[src/rtl/adder_pkg.sv]
// Shared constants for the adder sequence driver: default sizes, FSM encoding
// and the count-clamping helper used when a run is started.
package adder_pkg;

  localparam int ADD_WIDTH = 8;
  localparam int ADD_DEPTH = 8;
  localparam int ADD_AW    = 3;
  localparam int ADD_REC_W = ADD_WIDTH + 2;

  typedef logic [1:0] state_t;

  localparam state_t IDLE    = 2'd0;
  localparam state_t DRIVE   = 2'd1;
  localparam state_t CAPTURE = 2'd2;
  localparam state_t DONE    = 2'd3;

  function automatic int clampCount(input int count, input int depth);
    return (count > depth) ? depth : count;
  endfunction

endpackage

[src/rtl/adder_vec_ram.sv]
// Dual-table register file: operand vectors (write port + combinational read)
// and captured results (write port + registered readback).
module adder_vec_ram
  import adder_pkg::*;
#(
  parameter int WIDTH = ADD_WIDTH,
  parameter int DEPTH = ADD_DEPTH,
  parameter int AW    = ADD_AW,
  parameter int REC_W = WIDTH + 2
) (
  input  logic             clock,
  input  logic             reset,
  input  logic             opWr,
  input  logic [AW-1:0]    opWrAddr,
  input  logic             opWrSA,
  input  logic [WIDTH-1:0] opWrA,
  input  logic [WIDTH-1:0] opWrB,
  input  logic [AW-1:0]    opRdAddr,
  output logic             opRdSA,
  output logic [WIDTH-1:0] opRdA,
  output logic [WIDTH-1:0] opRdB,
  input  logic             resWr,
  input  logic [AW-1:0]    resWrAddr,
  input  logic [REC_W-1:0] resWrData,
  input  logic [AW-1:0]    resRdAddr,
  output logic [REC_W-1:0] resRdData
);

  logic             opSA  [DEPTH];
  logic [WIDTH-1:0] opA   [DEPTH];
  logic [WIDTH-1:0] opB   [DEPTH];
  logic [REC_W-1:0] result[DEPTH];

  // Table contents are deliberately not reset so results survive an aborted run.
  always_ff @(posedge clock) begin
    if (opWr) begin
      opSA[opWrAddr] <= opWrSA;
      opA[opWrAddr]  <= opWrA;
      opB[opWrAddr]  <= opWrB;
    end
    if (resWr) begin
      result[resWrAddr] <= resWrData;
    end
  end

  assign opRdSA = opSA[opRdAddr];
  assign opRdA  = opA[opRdAddr];
  assign opRdB  = opB[opRdAddr];

  // Registered read sees the pre-write value when the same entry is captured.
  always_ff @(posedge clock or posedge reset) begin
    if (reset) begin
      resRdData <= '0;
    end else begin
      resRdData <= result[resRdAddr];
    end
  end

endmodule

[src/rtl/adder_seq_driver.sv]
// Initiator for the combinational add/subtract unit: replays a table of operand
// vectors into the adder and captures {carry, result} for each into a result table.
module adder_seq_driver
  import adder_pkg::*;
#(
  parameter int WIDTH = ADD_WIDTH,
  parameter int DEPTH = ADD_DEPTH,
  parameter int AW    = ADD_AW
) (
  input  logic             iClk,
  input  logic             iRst,
  input  logic             iWr,
  input  logic [AW-1:0]    iWrAddr,
  input  logic             iWrSA,
  input  logic [WIDTH-1:0] iWrData_a,
  input  logic [WIDTH-1:0] iWrData_b,
  input  logic [AW:0]      iCount,
  input  logic             iStart,
  output logic             oBusy,
  output logic             oDone,
  output logic [AW:0]      oCarryCnt,
  output logic             oAdd_SA,
  output logic [WIDTH-1:0] oAdd_a,
  output logic [WIDTH-1:0] oAdd_b,
  input  logic [WIDTH:0]   iAdd_Data,
  input  logic             iAdd_C,
  input  logic [AW-1:0]    iRdAddr,
  output logic [WIDTH+1:0] oRdData
);

  localparam logic [AW:0] DEPTH_CNT = (AW + 1)'(DEPTH);
  localparam logic [AW:0] ONE_CNT   = (AW + 1)'(1);

  state_t           state;
  logic [AW-1:0]    idx;
  logic [AW:0]      cnt;
  logic [AW:0]      startCount;
  logic             opWrEn;
  logic             resWrEn;
  logic             opRdSA;
  logic [WIDTH-1:0] opRdA;
  logic [WIDTH-1:0] opRdB;

  assign startCount = (AW + 1)'(clampCount(int'(iCount), DEPTH));
  assign opWrEn     = iWr && (state == IDLE);
  assign resWrEn    = (state == CAPTURE);

  adder_vec_ram #(
    .WIDTH(WIDTH),
    .DEPTH(DEPTH),
    .AW   (AW),
    .REC_W(WIDTH + 2)
  ) vecRam (
    .clock    (iClk),
    .reset    (iRst),
    .opWr     (opWrEn),
    .opWrAddr (iWrAddr),
    .opWrSA   (iWrSA),
    .opWrA    (iWrData_a),
    .opWrB    (iWrData_b),
    .opRdAddr (idx),
    .opRdSA   (opRdSA),
    .opRdA    (opRdA),
    .opRdB    (opRdB),
    .resWr    (resWrEn),
    .resWrAddr(idx),
    .resWrData({iAdd_C, iAdd_Data}),
    .resRdAddr(iRdAddr),
    .resRdData(oRdData)
  );

  // Each vector takes a DRIVE cycle (adder inputs registered, then held) and a
  // CAPTURE cycle (adder output sampled), so the adder sees stable inputs for a full cycle.
  always_ff @(posedge iClk or posedge iRst) begin
    if (iRst) begin
      state     <= IDLE;
      idx       <= '0;
      cnt       <= '0;
      oBusy     <= 1'b0;
      oDone     <= 1'b0;
      oCarryCnt <= '0;
      oAdd_SA   <= 1'b0;
      oAdd_a    <= '0;
      oAdd_b    <= '0;
    end else begin
      oDone <= 1'b0;
      case (state)
        IDLE: begin
          if (iStart) begin
            if (startCount != '0) begin
              idx       <= '0;
              cnt       <= startCount;
              oCarryCnt <= '0;
              oBusy     <= 1'b1;
              state     <= DRIVE;
            end else begin
              oDone <= 1'b1;
            end
          end
        end
        DRIVE: begin
          oAdd_SA <= opRdSA;
          oAdd_a  <= opRdA;
          oAdd_b  <= opRdB;
          state   <= CAPTURE;
        end
        CAPTURE: begin
          if (iAdd_C && (oCarryCnt != DEPTH_CNT)) begin
            oCarryCnt <= oCarryCnt + ONE_CNT;
          end
          if ({1'b0, idx} == (cnt - ONE_CNT)) begin
            oDone <= 1'b1;
            oBusy <= 1'b0;
            state <= DONE;
          end else begin
            idx   <= idx + 1'b1;
            state <= DRIVE;
          end
        end
        DONE: begin
          state <= IDLE;
        end
        default: begin
          state <= IDLE;
        end
      endcase
    end
  end

endmodule

[config.mk]
export PLATFORM = ihp-sg13g2
export DESIGN_NAME = adder_seq_driver
export DESIGN_NICKNAME = d
export VERILOG_FILES = /design/src/rtl/adder_pkg.sv /design/src/rtl/adder_vec_ram.sv /design/src/rtl/adder_seq_driver.sv
export SDC_FILE = /design/constraint.sdc
export NUM_CORES = 1
export LEC_CHECK = 0
export BUFFER_PORTS_ARGS = -buffer_cell sg13g2_buf_1
export CAP_MARGIN = 20
export CORE_MARGIN = 20
export CORE_UTILIZATION = 33
export CTS_BUF_LIST = sg13g2_buf_4
export DETAILED_ROUTE_END_ITERATION = 8
export HOLD_SLACK_MARGIN = 0.05
export SLEW_MARGIN = 10
export SYNTH_ARGS = -nofsm -noshare
export SYNTH_HDL_FRONTEND = slang
export SYNTH_SLANG_ARGS = --single-unit
[constraint.sdc]
create_clock -name iClk -period 1.85 [get_ports iClk]
set_input_delay 0.555 -clock iClk [delete_from_list [all_inputs] [get_ports iClk]]
set_output_delay 0.555 -clock iClk [all_outputs]
set_load 0.02 [all_outputs]
## Yosys cells after proc, flatten, opt, wreduce, memory -nomap -nowiden

Memory sizes are Yosys's and may differ from the RTL's. A register that Yosys moved wholly into a read port is not among the register bits.
Index checks and enable logic that the tools add are counted.
Widths: inputs -> output; s select.

- Add/subtract/negate cells: 3
- Magnitude comparators: 1
- Eq/ne operators: 10
- Mux-type cells: 25
- Reductions and logical operators: 10

Operator list:

| operator | count |
|---|---|
| $mux 4 | 4 |
| $reduce_and 4->1 | 3 |
| $mux 1 | 10 |
| $mux 3 | 3 |
| $pmux 2 s4 | 1 |
| $pmux 4 s2 | 1 |
| $mux 2 | 3 |
| $ne 2x1->1 const B | 3 |
| $pmux 3 s2 | 1 |
| $add 4x1->4 const B | 1 |
| $eq 2x2->1 const B | 2 |
| $eq 3x4->1 | 1 |
| $gt 4x4->1 const B | 1 |
| $ne 2x2->1 const B | 2 |
| $ne 4x4->1 const B | 1 |
| $pmux 1 s2 | 2 |
| $reduce_bool 4->1 | 1 |
| $sub 4x1->4 const B | 1 |
| $add 3x1->3 const B | 1 |
| $reduce_and 3->1 | 1 |
| $eq 2x1->1 const B | 1 |
| $logic_and 1x1->1 | 2 |
| $logic_not 2->1 | 1 |
| $reduce_and 2->1 | 1 |
| $reduce_bool 2->1 | 1 |

- Register bits: 15
- RAM bits: 216
- Output and inout bits: 33
- Word-level logic and storage cells: 59
- Memories: 4

Memories:

| memory | words | bits a word | rd ports | clocked after memory_dff | write ports | line | RTL |
|---|---|---|---|---|---|---|---|
| vecRam.result | 8 | 10 | 1 | 1 | 1 | adder_vec_ram.sv:32 | `logic [REC_W-1:0] result[DEPTH];` |
| vecRam.opA | 8 | 8 | 1 | 1 | 1 | adder_vec_ram.sv:30 | `logic [WIDTH-1:0] opA [DEPTH];` |
| vecRam.opB | 8 | 8 | 1 | 1 | 1 | adder_vec_ram.sv:31 | `logic [WIDTH-1:0] opB [DEPTH];` |
| vecRam.opSA | 8 | 1 | 1 | 1 | 1 | adder_vec_ram.sv:29 | `logic opSA [DEPTH];` |

## Logic depth before layout (Yosys ltp)

Gate-level depths: netlist (run 1).

- Depth in word-level cells: 6
- Depth in mapped cells: 7
- Mapped depth without buffers: 5

## By module

A second synthesis (run 1) with hierarchy kept.

- Cell total of the unflattened synthesis: 760
- Area, all modules: 21444.4 µm²

By module, submodules not included:

| module | times used | cells each | area an instance (µm²) |
|---|---|---|---|
| adder_vec_ram | 1 | 619 | 18653.8 |
| adder_seq_driver | 1 | 141 | 2790.5 |

## Least setup slack after synthesis (run 1)

Ideal clock, no wire load.

- Path kind: input to register
- From: input iCount[3]
- To: register cnt[3]
- Setup time: 122 ps
- Arrival: 1198 ps
- Required time: 1728 ps
- Setup slack: 530 ps
- Stages on the path: 5
- Buffers on the path: 1
- Path through: nor4_1 -> nand2b_1 -> nand2b_1 -> buf_2 -> mux2_1

- Longest elaborated chain between the ends: 4

RTL lines:

| element | line | RTL |
|---|---|---|
| start, declared | adder_seq_driver.sv:17 | `input logic [AW:0] iCount,` |
| $gt 4x4->1 | adder_pkg.sv:18 | `return (count > depth) ? depth : count;` |
| $mux 4 * | adder_pkg.sv:18 |  |
| $reduce_bool 4->1 | adder_seq_driver.sv:90 | `if (startCount != '0) begin` |
| $reduce_and 3->1 (no line) | n/a |  |
| end signal, assigned | adder_seq_driver.sv:92 | `cnt <= startCount;` |
| end, declared | adder_seq_driver.sv:36 | `logic [AW:0] cnt;` |

Mark *: on every way between the ends. The rest lies on a longest branch, timed or not.
A chain may end at the register's enable or synchronous reset.

==> results of run 1 <==
==> worst min path at each step <==
stage / endpoint / from / cells after the start / slack (ns)
after detailed placement: oBusy / oBusy / 2 / 0.28
final: oBusy / oBusy / 2 / 0.29
after floorplan: cnt[2] / cnt[2] / 2 / 0.27
after CTS: oBusy / oBusy / 2 / 0.29
after global routing: oBusy / oBusy / 2 / 0.31
after global placement: oBusy / oBusy / 2 / 0.27
==> tightest hold or removal path, delay by kind of cell, from the launching register on <==
kind	cells	cell delay, ns
AO/OA/AOI/OAI	1	0.05
flip-flops	1	0.18
AND/OR/NAND/NOR	1	0.03
==> layer usage <==
metal   track usage, %  part of all wire (%)  vias up
Metal2            12.9                    54     2978
Metal3            9.21                    46       28
Metal5               0                     0        -
Metal4               0                  0.25        0
Metal1               -                     -     3638
==> power by group <==
group          internal, µW  switching [µW]
logic                  2890            1870
registers             11300             927
clock network          1180            1340
total                 15300            4130
==> flip-flops by register name (all words and copies together), names as in the netlist, 2 cells and up <==
register and count:
oAdd_b 8, cnt 4, vecRam.opSA 8, vecRam.opA 64
idx 3, state 2, oAdd_a 8, vecRam.opB 64
oCarryCnt 4, vecRam.result 80, vecRam.resRdData 10
==> final cells by class <==
cell class,instances,area [µm²],share of cell area (%)
multi-input cells,454,7770,32.1
flip-flops and latches,258,12600,52.2
clock inverters,25,143,0.592
inverters,9,49.0,0.202
clock buffers,57,827,3.42
repair buffers,149,1220,5.02
tie cells,216,1570,6.47
==> cell families after synthesis <==
| family | share of synthesized area [%] |
|---|---|
| DFF | 58.9 |
| and+or+nand+nor | 4.97 |
| AOI/OAI and AO/OA | 2.31 |
| buffers and inverters | 4.81 |
| xor gates and xnor gates | 0.0677 |
| muxes | 28.9 |
| other | 0.0338 |
==> cell usage after synthesis (2+ instances only) <==
cell type    n  share of area (%)
dfrbpq_1   258                 59
mux2_1     228                 19
mux4_1      54                9.6
buf_1       38                1.3
a21oi_1     36                1.5
nor2_1      26               0.88
buf_4       21                1.4
nor2b_1     21               0.89
nand2_1     15               0.51
nor3_1      14               0.59
buf_2       13               0.55
nand2b_1    13               0.55
buf_8       12                1.3
o21ai_1     12               0.51
nand3_1     10               0.42
inv_1        9               0.23
nor3_2       4               0.30
a22oi_1      3               0.15
nor2_2       3               0.15
or3_1        3               0.18
or2_1        2              0.085
==> stage by stage <==
| stage | cell area, µm² | cells | hold WS, ns |
|---|---|---|---|
| 2_1_floorplan | 23000 | 1021 | 0.271 |
| 3_3_place_gp | 23200 | 1086 | 0.273 |
| 3_5_place_dp | 23200 | 1086 | 0.277 |
| 4_1_cts | 24200 | 1168 | 0.290 |
| 5_1_grt | 24200 | 1168 | 0.307 |
| 6_report | 24200 | 1168 | 0.287 |
==> flow_metrics.tcl, run 1 <==
set metrics [dict create \
    pre_cts_slack_ns 0.138 \
    grt_pass1_vias 7530 \
    path_class "reg -> reg" \
    ys.flop_type "dfrbpq_1" \
    setup-tns-final_ns 0 \
    period_share_pct 76.6 \
    die_w_um 295 \
    overflow 0 \
    antenna_left 0 \
    final_common_cell "dfrbpq_1" \
    post-route-util_pct 38.2 \
    drtIter0Drc 219 \
    initial_utilization_pct 33.8 \
    worstRegToRegCells 6 \
    synth_seq_cells 258 \
    fin_crit_ns 1.42 \
    metal2Wirelength_mm 19.2 \
    r2r-start "idx[2]" \
    end_kind "flip-flop" \
    timing.final.ws_setup_ns 0.433 \
    yosys_warnings 1 \
    crit_path_start "idx[2]" \
    critical-path-top-delay-family "buffers and inverters" \
    cp-endpoint "oAdd_a[5]" \
    synth.avg_cell_area_um2 26.6 \
    die_height_um 295 \
    power.density_nw_per_um2 803 \
    antenna_found_initial 0 \
    finalPower_uw 19400 \
    grt_max_degree 9 \
    wl_metal4_um 90 \
    rrSetupSlack_ns 0.43 \
    die_area_um2 87000 \
    vias 6644 \
    firstDrtPassIters 4 \
    finalMaxSlewViolations 0 \
    cp_max_fo 8 \
    cts_resized 0 \
    final-hold-violation-count 0 \
    routed_wl_mm 35.7 \
    worst_pin_slew_ns 0.404 \
    synth_cells 806 \
    cp_common_cell "a21oi_1" \
    slowest_stage "mux4_1" \
    hold_path.class "reg -> reg" \
    max_stage_delay_ns 0.29 \
    cts_hold_buffers 0 \
    cap_violations 0 \
    synth_area_um2 21400 \
    r2r_end "oAdd_a[5]" \
    dp_hpwl_mm 26.5 \
    skew_ns 0.0132 \
    tap_cells 0 \
    top_level_ports 74 \
    run_status "finished, final reports clean" \
    cp-start-kind "flip-flop" \
    h-tree-depth 3 \
    rsz0062_at_grt "false" \
    numCtsBuffers 55 \
    drv_fanout 0 \
    vdd_drop_max_mv 5.96 \
    drc_errors 0 \
    final_cell_mix "dfrbpq_1 (258), mux2_1 (228), tiehi (216)" \
    fp.coreArea_um2 63500 \
    crit_chain "buf_4 -> buf_2 -> mux4_1 -> nor2b_1 -> a21oi_1 -> a21oi_1" \
    clock_sinks 258 \
    crit_buf_inv 2 \
    p_leak_uw 2.58 \
    grt_use_total_pct 5.44 \
    path_clk_slew_ns 0.04 \
    cts_setup_buffers 0 \
    seq_area_frac_synth_pct 58.9 \
    fin_nets 1184 \
    nFillCells 3834 \
    row_count 66 \
    final-setup-viol-count 0 \
    wl_metal3_mm 16.4 \
    final_layout_size_suffix_gt1_share_pct 8.22 \
    globalplace.congestion 0.485 \
    tritoncts "built" \
    cts_root_buf "buf_4" \
    ys_types 32 \
    crit_required_ns 2.10 \
    arrival_ns 1.67 \
    clock_latency_ns 0.38 \
    critical_path_cell_count 6 \
    relSlewSlack_pct 83.9 \
    clk_path_buf_depth 3 \
    diodes 0 \
    port_buffers 73 \
    fmax_mhz 706 \
    vias_per_cell 5.69 \
    avgRoutedWirePerCell_um 30.6 \
    grt_pass1_wl_mm 54.7 \
    syn2layout_area_growth_pct 12.9 \
]
Power figures use the tool's default switching activity.
==> inputs of run 2 (changes only) <==
==> constraint.sdc (replaced) <==
create_clock -name iClk -period 1.3 [get_ports iClk]
set_input_delay 0.39 -clock iClk [delete_from_list [all_inputs] [get_ports iClk]]
set_output_delay 0.39 -clock iClk [all_outputs]
set_load 0.02 [all_outputs]
==> flow_metrics.tcl, run 2 (synthesis gave the netlist of run 1 again) <==
set metrics [dict create \
    drtIter0Drc 249 \
    grt_pass1_vias 7697 \
    clock_latency_ns 0.39 \
    firstDrtPassIters 4 \
    fmax_mhz 814 \
    syn2layout_area_growth_pct 16.3 \
    p_leak_uw 2.56 \
    fp.coreArea_um2 63500 \
    vias_per_cell 5.66 \
    cap_violations 0 \
    final_cell_mix "dfrbpq_1 (257), mux2_1 (228), tiehi (216)" \
    die_w_um 295 \
    top_level_ports 74 \
    crit_buf_inv 3 \
    fin_nets 1210 \
    slowest_stage "dfrbpq_1" \
    min_to "cnt[0]" \
    antenna_left 0 \
    row_count 66 \
    worstRegToRegCells 6 \
    min_path_cells 3 \
    clock_sinks 258 \
    timing.hold.ws_ns 0.187 \
    cts_hold_buffers 0 \
    hold_path.class "in -> reg" \
    largest_reg_flops 80 \
    fin_crit_ns 1.23 \
    period_share_pct 94.5 \
    dp_cells 1114 \
    cts_root_buf "buf_4" \
    die_height_um 295 \
    cts_setup_buffers 0 \
    numCtsBuffers 53 \
    grt_max_degree 9 \
    dp_hpwl_mm 26.8 \
    final_layout_size_suffix_gt1_share_pct 12.2 \
    finalPower_uw 28100 \
    clk_path_buf_depth 3 \
    final-hold-violation-count 0 \
    path_class "reg -> reg" \
    overflow 0 \
    relSlewSlack_pct 87.8 \
    cp_max_fo 8 \
    crit_required_ns 1.57 \
    globalplace.congestion 0.487 \
    crit_chain "buf_1 -> nand2_1 -> nor3_1 -> buf_8 -> buf_2 -> mux2_1" \
    regMostFlops "vecRam.result" \
    critical-path-top-delay-family "buffers and inverters" \
    skew_ns 0.0120 \
    initial_utilization_pct 33.8 \
    reg_top3 "vecRam.result (80), vecRam.opA (64), vecRam.opB (64)" \
    vias 6749 \
    r2r_end "vecRam.result[7][1]" \
    port_buffers 73 \
    grt_pass1_wl_mm 54.8 \
    drv_fanout 0 \
    antenna_found_initial 0 \
    power.density_nw_per_um2 1130 \
    end_kind "flip-flop" \
    worst_pin_slew_ns 0.306 \
    finalMaxSlewViolations 0 \
    grt_use_total_pct 5.46 \
    h-tree-depth 3 \
    final-setup-viol-count 0 \
    drc_errors 0 \
    rrSetupSlack_ns 0.07 \
    die_area_um2 87000 \
    final_cells 1193 \
    arrival_ns 1.50 \
    vdd_drop_max_mv 11.0 \
    max_stage_delay_ns 0.25 \
    diodes 0 \
    rsz0062_at_grt "false" \
    routed_wl_mm 35.7 \
    avgRoutedWirePerCell_um 29.9 \
    cp-start-kind "flip-flop" \
    tritoncts "built" \
    run_status "finished, final reports clean" \
    final_common_cell "dfrbpq_1" \
    hold_start "iCount[0]" \
    cts_resized 0 \
    r2r-start "state[1]" \
    path_clk_slew_ns 0.05 \
    tap_cells 0 \
]
-- run 2: per-layer routing --
layer | share of wire [%] | routed length [µm] | up-vias | global-route usage, %
Metal4 | 0.58 | 208 | 0 | 0
Metal1 | - | - | 3688 | -
Metal5 | 0 | 0 | - | 0
Metal2 | 52 | 18400 | 3012 | 12.4
Metal3 | 48 | 17100 | 49 | 9.66
-- run 2: layout make-up --
cell class,instances,area [µm²]
clock buffer,57,827
clock inverter,22,129
fill,3759,38500
inverter,9,50.8
multi-input combinational,454,7790
sequential,258,12600
tie,216,1570
timing repair buffer,177,1950
-- run 2: worst max-delay path by stage --
stage                from                  end  cells after the start
6_report         state[1]  vecRam.result[7][1]                      6
5_1_grt            idx[1]            oAdd_b[1]                      6
4_1_cts          state[0]            oAdd_a[5]                      6
3_5_place_dp   iWrAddr[1]     vecRam.opB[5][2]                      7
3_3_place_gp   iWrAddr[1]     vecRam.opA[4][3]                      7
2_1_floorplan   iCount[3]               cnt[3]                      5
-- run 2: where the power goes --
part	switching (µW)	internal (µW)
combinational	2710	4440
clock	1900	1670
sequential	1360	16000
-- run 2: through the flow --
stage	cell area, µm²	TNS [ns]	worst slack [ns]	utilization, %
2_1_floorplan	23000	0	0.145	-
3_3_place_gp	24000	0	0.00580	37.8
3_5_place_dp	24000	-0.103	-0.0146	37.8
4_1_cts	24900	0	0.0112	39.3
5_1_grt	25000	0	0.00477	39.3
6_report	25000	0	0.0716	39.3
-- run 2: tightest hold or removal path, stage by stage --
cell and delay [ns]:
buf_1 0.06, nand2b_1 0.04, o21ai_1 0.05
==> inputs of run 3 (changes only) <==
--- a/config.mk
+++ b/config.mk
@@ -9,7 +9,6 @@
 export CAP_MARGIN = 20
 export CORE_MARGIN = 20
 export CORE_UTILIZATION = 33
-export CTS_BUF_LIST = sg13g2_buf_4
 export DETAILED_ROUTE_END_ITERATION = 8
 export HOLD_SLACK_MARGIN = 0.05
 export SLEW_MARGIN = 10
==> flow_metrics.tcl, run 3 (synthesis gave the netlist of run 1 again) <==
set metrics [dict create \
    routed_wl_mm 35.5 \
    crit_chain "buf_1 -> buf_2 -> buf_1 -> nor2b_1 -> a21oi_1 -> a21oi_1" \
    largest_reg_flops 80 \
    final-setup-viol-count 0 \
    finalPower_uw 32100 \
    arrival_ns 1.39 \
    rsz0062_at_grt "true" \
    drtIter0Drc 237 \
    final_common_cell "dfrbpq_1" \
    power.density_nw_per_um2 1230 \
    tritoncts "built" \
    firstDrtPassIters 4 \
    crit_path_start "idx[0]" \
    drc_errors 0 \
    cp-endpoint "oAdd_a[3]" \
    antenna_left 0 \
    syn2layout_area_growth_pct 21.5 \
    run_status "finished, final reports clean" \
    cts_resized 0 \
    grt_pass1_vias 7591 \
    worstRegToRegCells 6 \
    rrSetupSlack_ns 0.08 \
    final-hold-violation-count 0 \
    cp_max_fo 8 \
    grt_pass1_wl_mm 54.4 \
    die_area_um2 87000 \
    diodes 0 \
    pre_cts_slack_ns -0.0146 \
    vias 6688 \
    row_count 66 \
    gr-usage-metal2_pct 12.3 \
    timing.hold.ws_ns 0.281 \
    overflow 0 \
    finalMaxSlewViolations 0 \
    crit_buf_inv 3 \
    reg_top3 "vecRam.result (80), vecRam.opA (64), vecRam.opB (64)" \
    timing.final.ws_setup_ns 0.0797 \
    vias_per_cell 5.75 \
    cts_setup_buffers 0 \
    slowest_stage "dfrbpq_1" \
    dp_hpwl_mm 26.8 \
    fmax_mhz 819 \
    path_class "reg -> reg" \
    fin_nets 1199 \
    numCtsBuffers 42 \
    cp-start-kind "flip-flop" \
    vdd_drop_max_mv 17.4 \
    regMostFlops "vecRam.result" \
    h-tree-depth 3 \
    max_stage_delay_ns 0.25 \
    drv_fanout 0 \
    cts_hold_buffers 0 \
    multi_input_area_um2 7780 \
    critical_path_cell_count 6 \
    p_leak_uw 2.54 \
    grt.metal4_usage_pct 0 \
    grtUsagemetal3_pct 9.51 \
    cap_violations 0 \
    end_kind "flip-flop" \
    initial_utilization_pct 33.8 \
    globalplace.congestion 0.487 \
    skew_ns 0.00445 \
    grt_use_total_pct 5.39 \
    avgRoutedWirePerCell_um 30.5 \
    fin_crit_ns 1.22 \
    die_height_um 295 \
    register_area_um2 12600 \
    placed_cell_area_um2 24000 \
    grt_max_degree 9 \
    tap_cells 0 \
    fp.coreArea_um2 63500 \
    crit_required_ns 1.47 \
    clk_path_buf_depth 3 \
    die_w_um 295 \
    clock_sinks 258 \
    worst_pin_slew_ns 0.302 \
    port_buffers 73 \
    grt-busiest-layer "Metal2" \
    final_layout_size_suffix_gt1_share_pct 10.8 \
    top_level_ports 74 \
    r2r_end "oAdd_a[3]" \
    cts_root_buf "buf_8" \
    final_cell_mix "dfrbpq_1 (258), mux2_1 (228), tiehi (216)" \
    nFillCells 3645 \
    critical-path-top-delay-family "buffers and inverters" \
    final_design_area_no_fill_um2 26100 \
    antenna_found_initial 0 \
    relSlewSlack_pct 88.0 \
    hold_path.class "reg -> reg" \
    clock_latency_ns 0.30 \
    r2r-start "idx[0]" \
    period_share_pct 93.9 \
    path_clk_slew_ns 0.03 \
]
-- run 3: cell count changes in the layout (fill, tap and decap cells not counted), moves of 5 or more --
cell,previous run,this run
buf_4,71,14
buf_1,107,112
inv_1,25,8
buf_16,0,41
inv_2,6,1
buf_2,24,19
buf_8,32,41
-- run 3: layout make-up --
cell class | count | area share [%]
repair buffers | 177 | 7.46
flip-flops and latches | 258 | 48.5
clock buffers | 50 | 7.95
inverters | 9 | 0.195
multi-input cells | 454 | 29.9
tie cells | 216 | 6.02
-- run 3: worst register-to-register path, delay by kind of cell (launching register included) --
family	cells	stage delay [ns]
flops	1	0.25
buf+inv	3	0.55
compound gates	2	0.23
simple gates	1	0.06
-- run 3: worst min path at each step --
stage | startpoint | to | slack [ns] | cells after the start
finish | oBusy | oBusy | 0.28 | 2
floorplan | cnt[2] | cnt[2] | 0.27 | 2
detailed placement | oBusy | oBusy | 0.28 | 2
CTS | iCount[0] | cnt[0] | 0.26 | 3
global placement | oBusy | oBusy | 0.27 | 2
global route | iCount[2] | cnt[2] | 0.25 | 3
-- run 3: layer usage --
layer,vias to the layer above,routed length (µm)
Metal5,-,0
Metal4,0,219
Metal3,24,17000
Metal2,3011,18300
Metal1,3653,-
-- run 3: stage by stage --
stage	std cells	TNS [ns]	utilization (%)
floorplan	1021	0	-
global placement	1114	0	37.8
detailed placement	1114	-0.103	37.8
CTS	1164	0	41.0
global route	1164	-0.0977	41.0
finish	1164	0	41.0
-- run 3: power by group --
group / total, µW / switching [µW] / internal, µW
combinational: 7140 / 2710 / 4430
clock: 7500 / 2430 / 5070
sequential: 17400 / 1360 / 16100
total: 32100 / 6500 / 25600
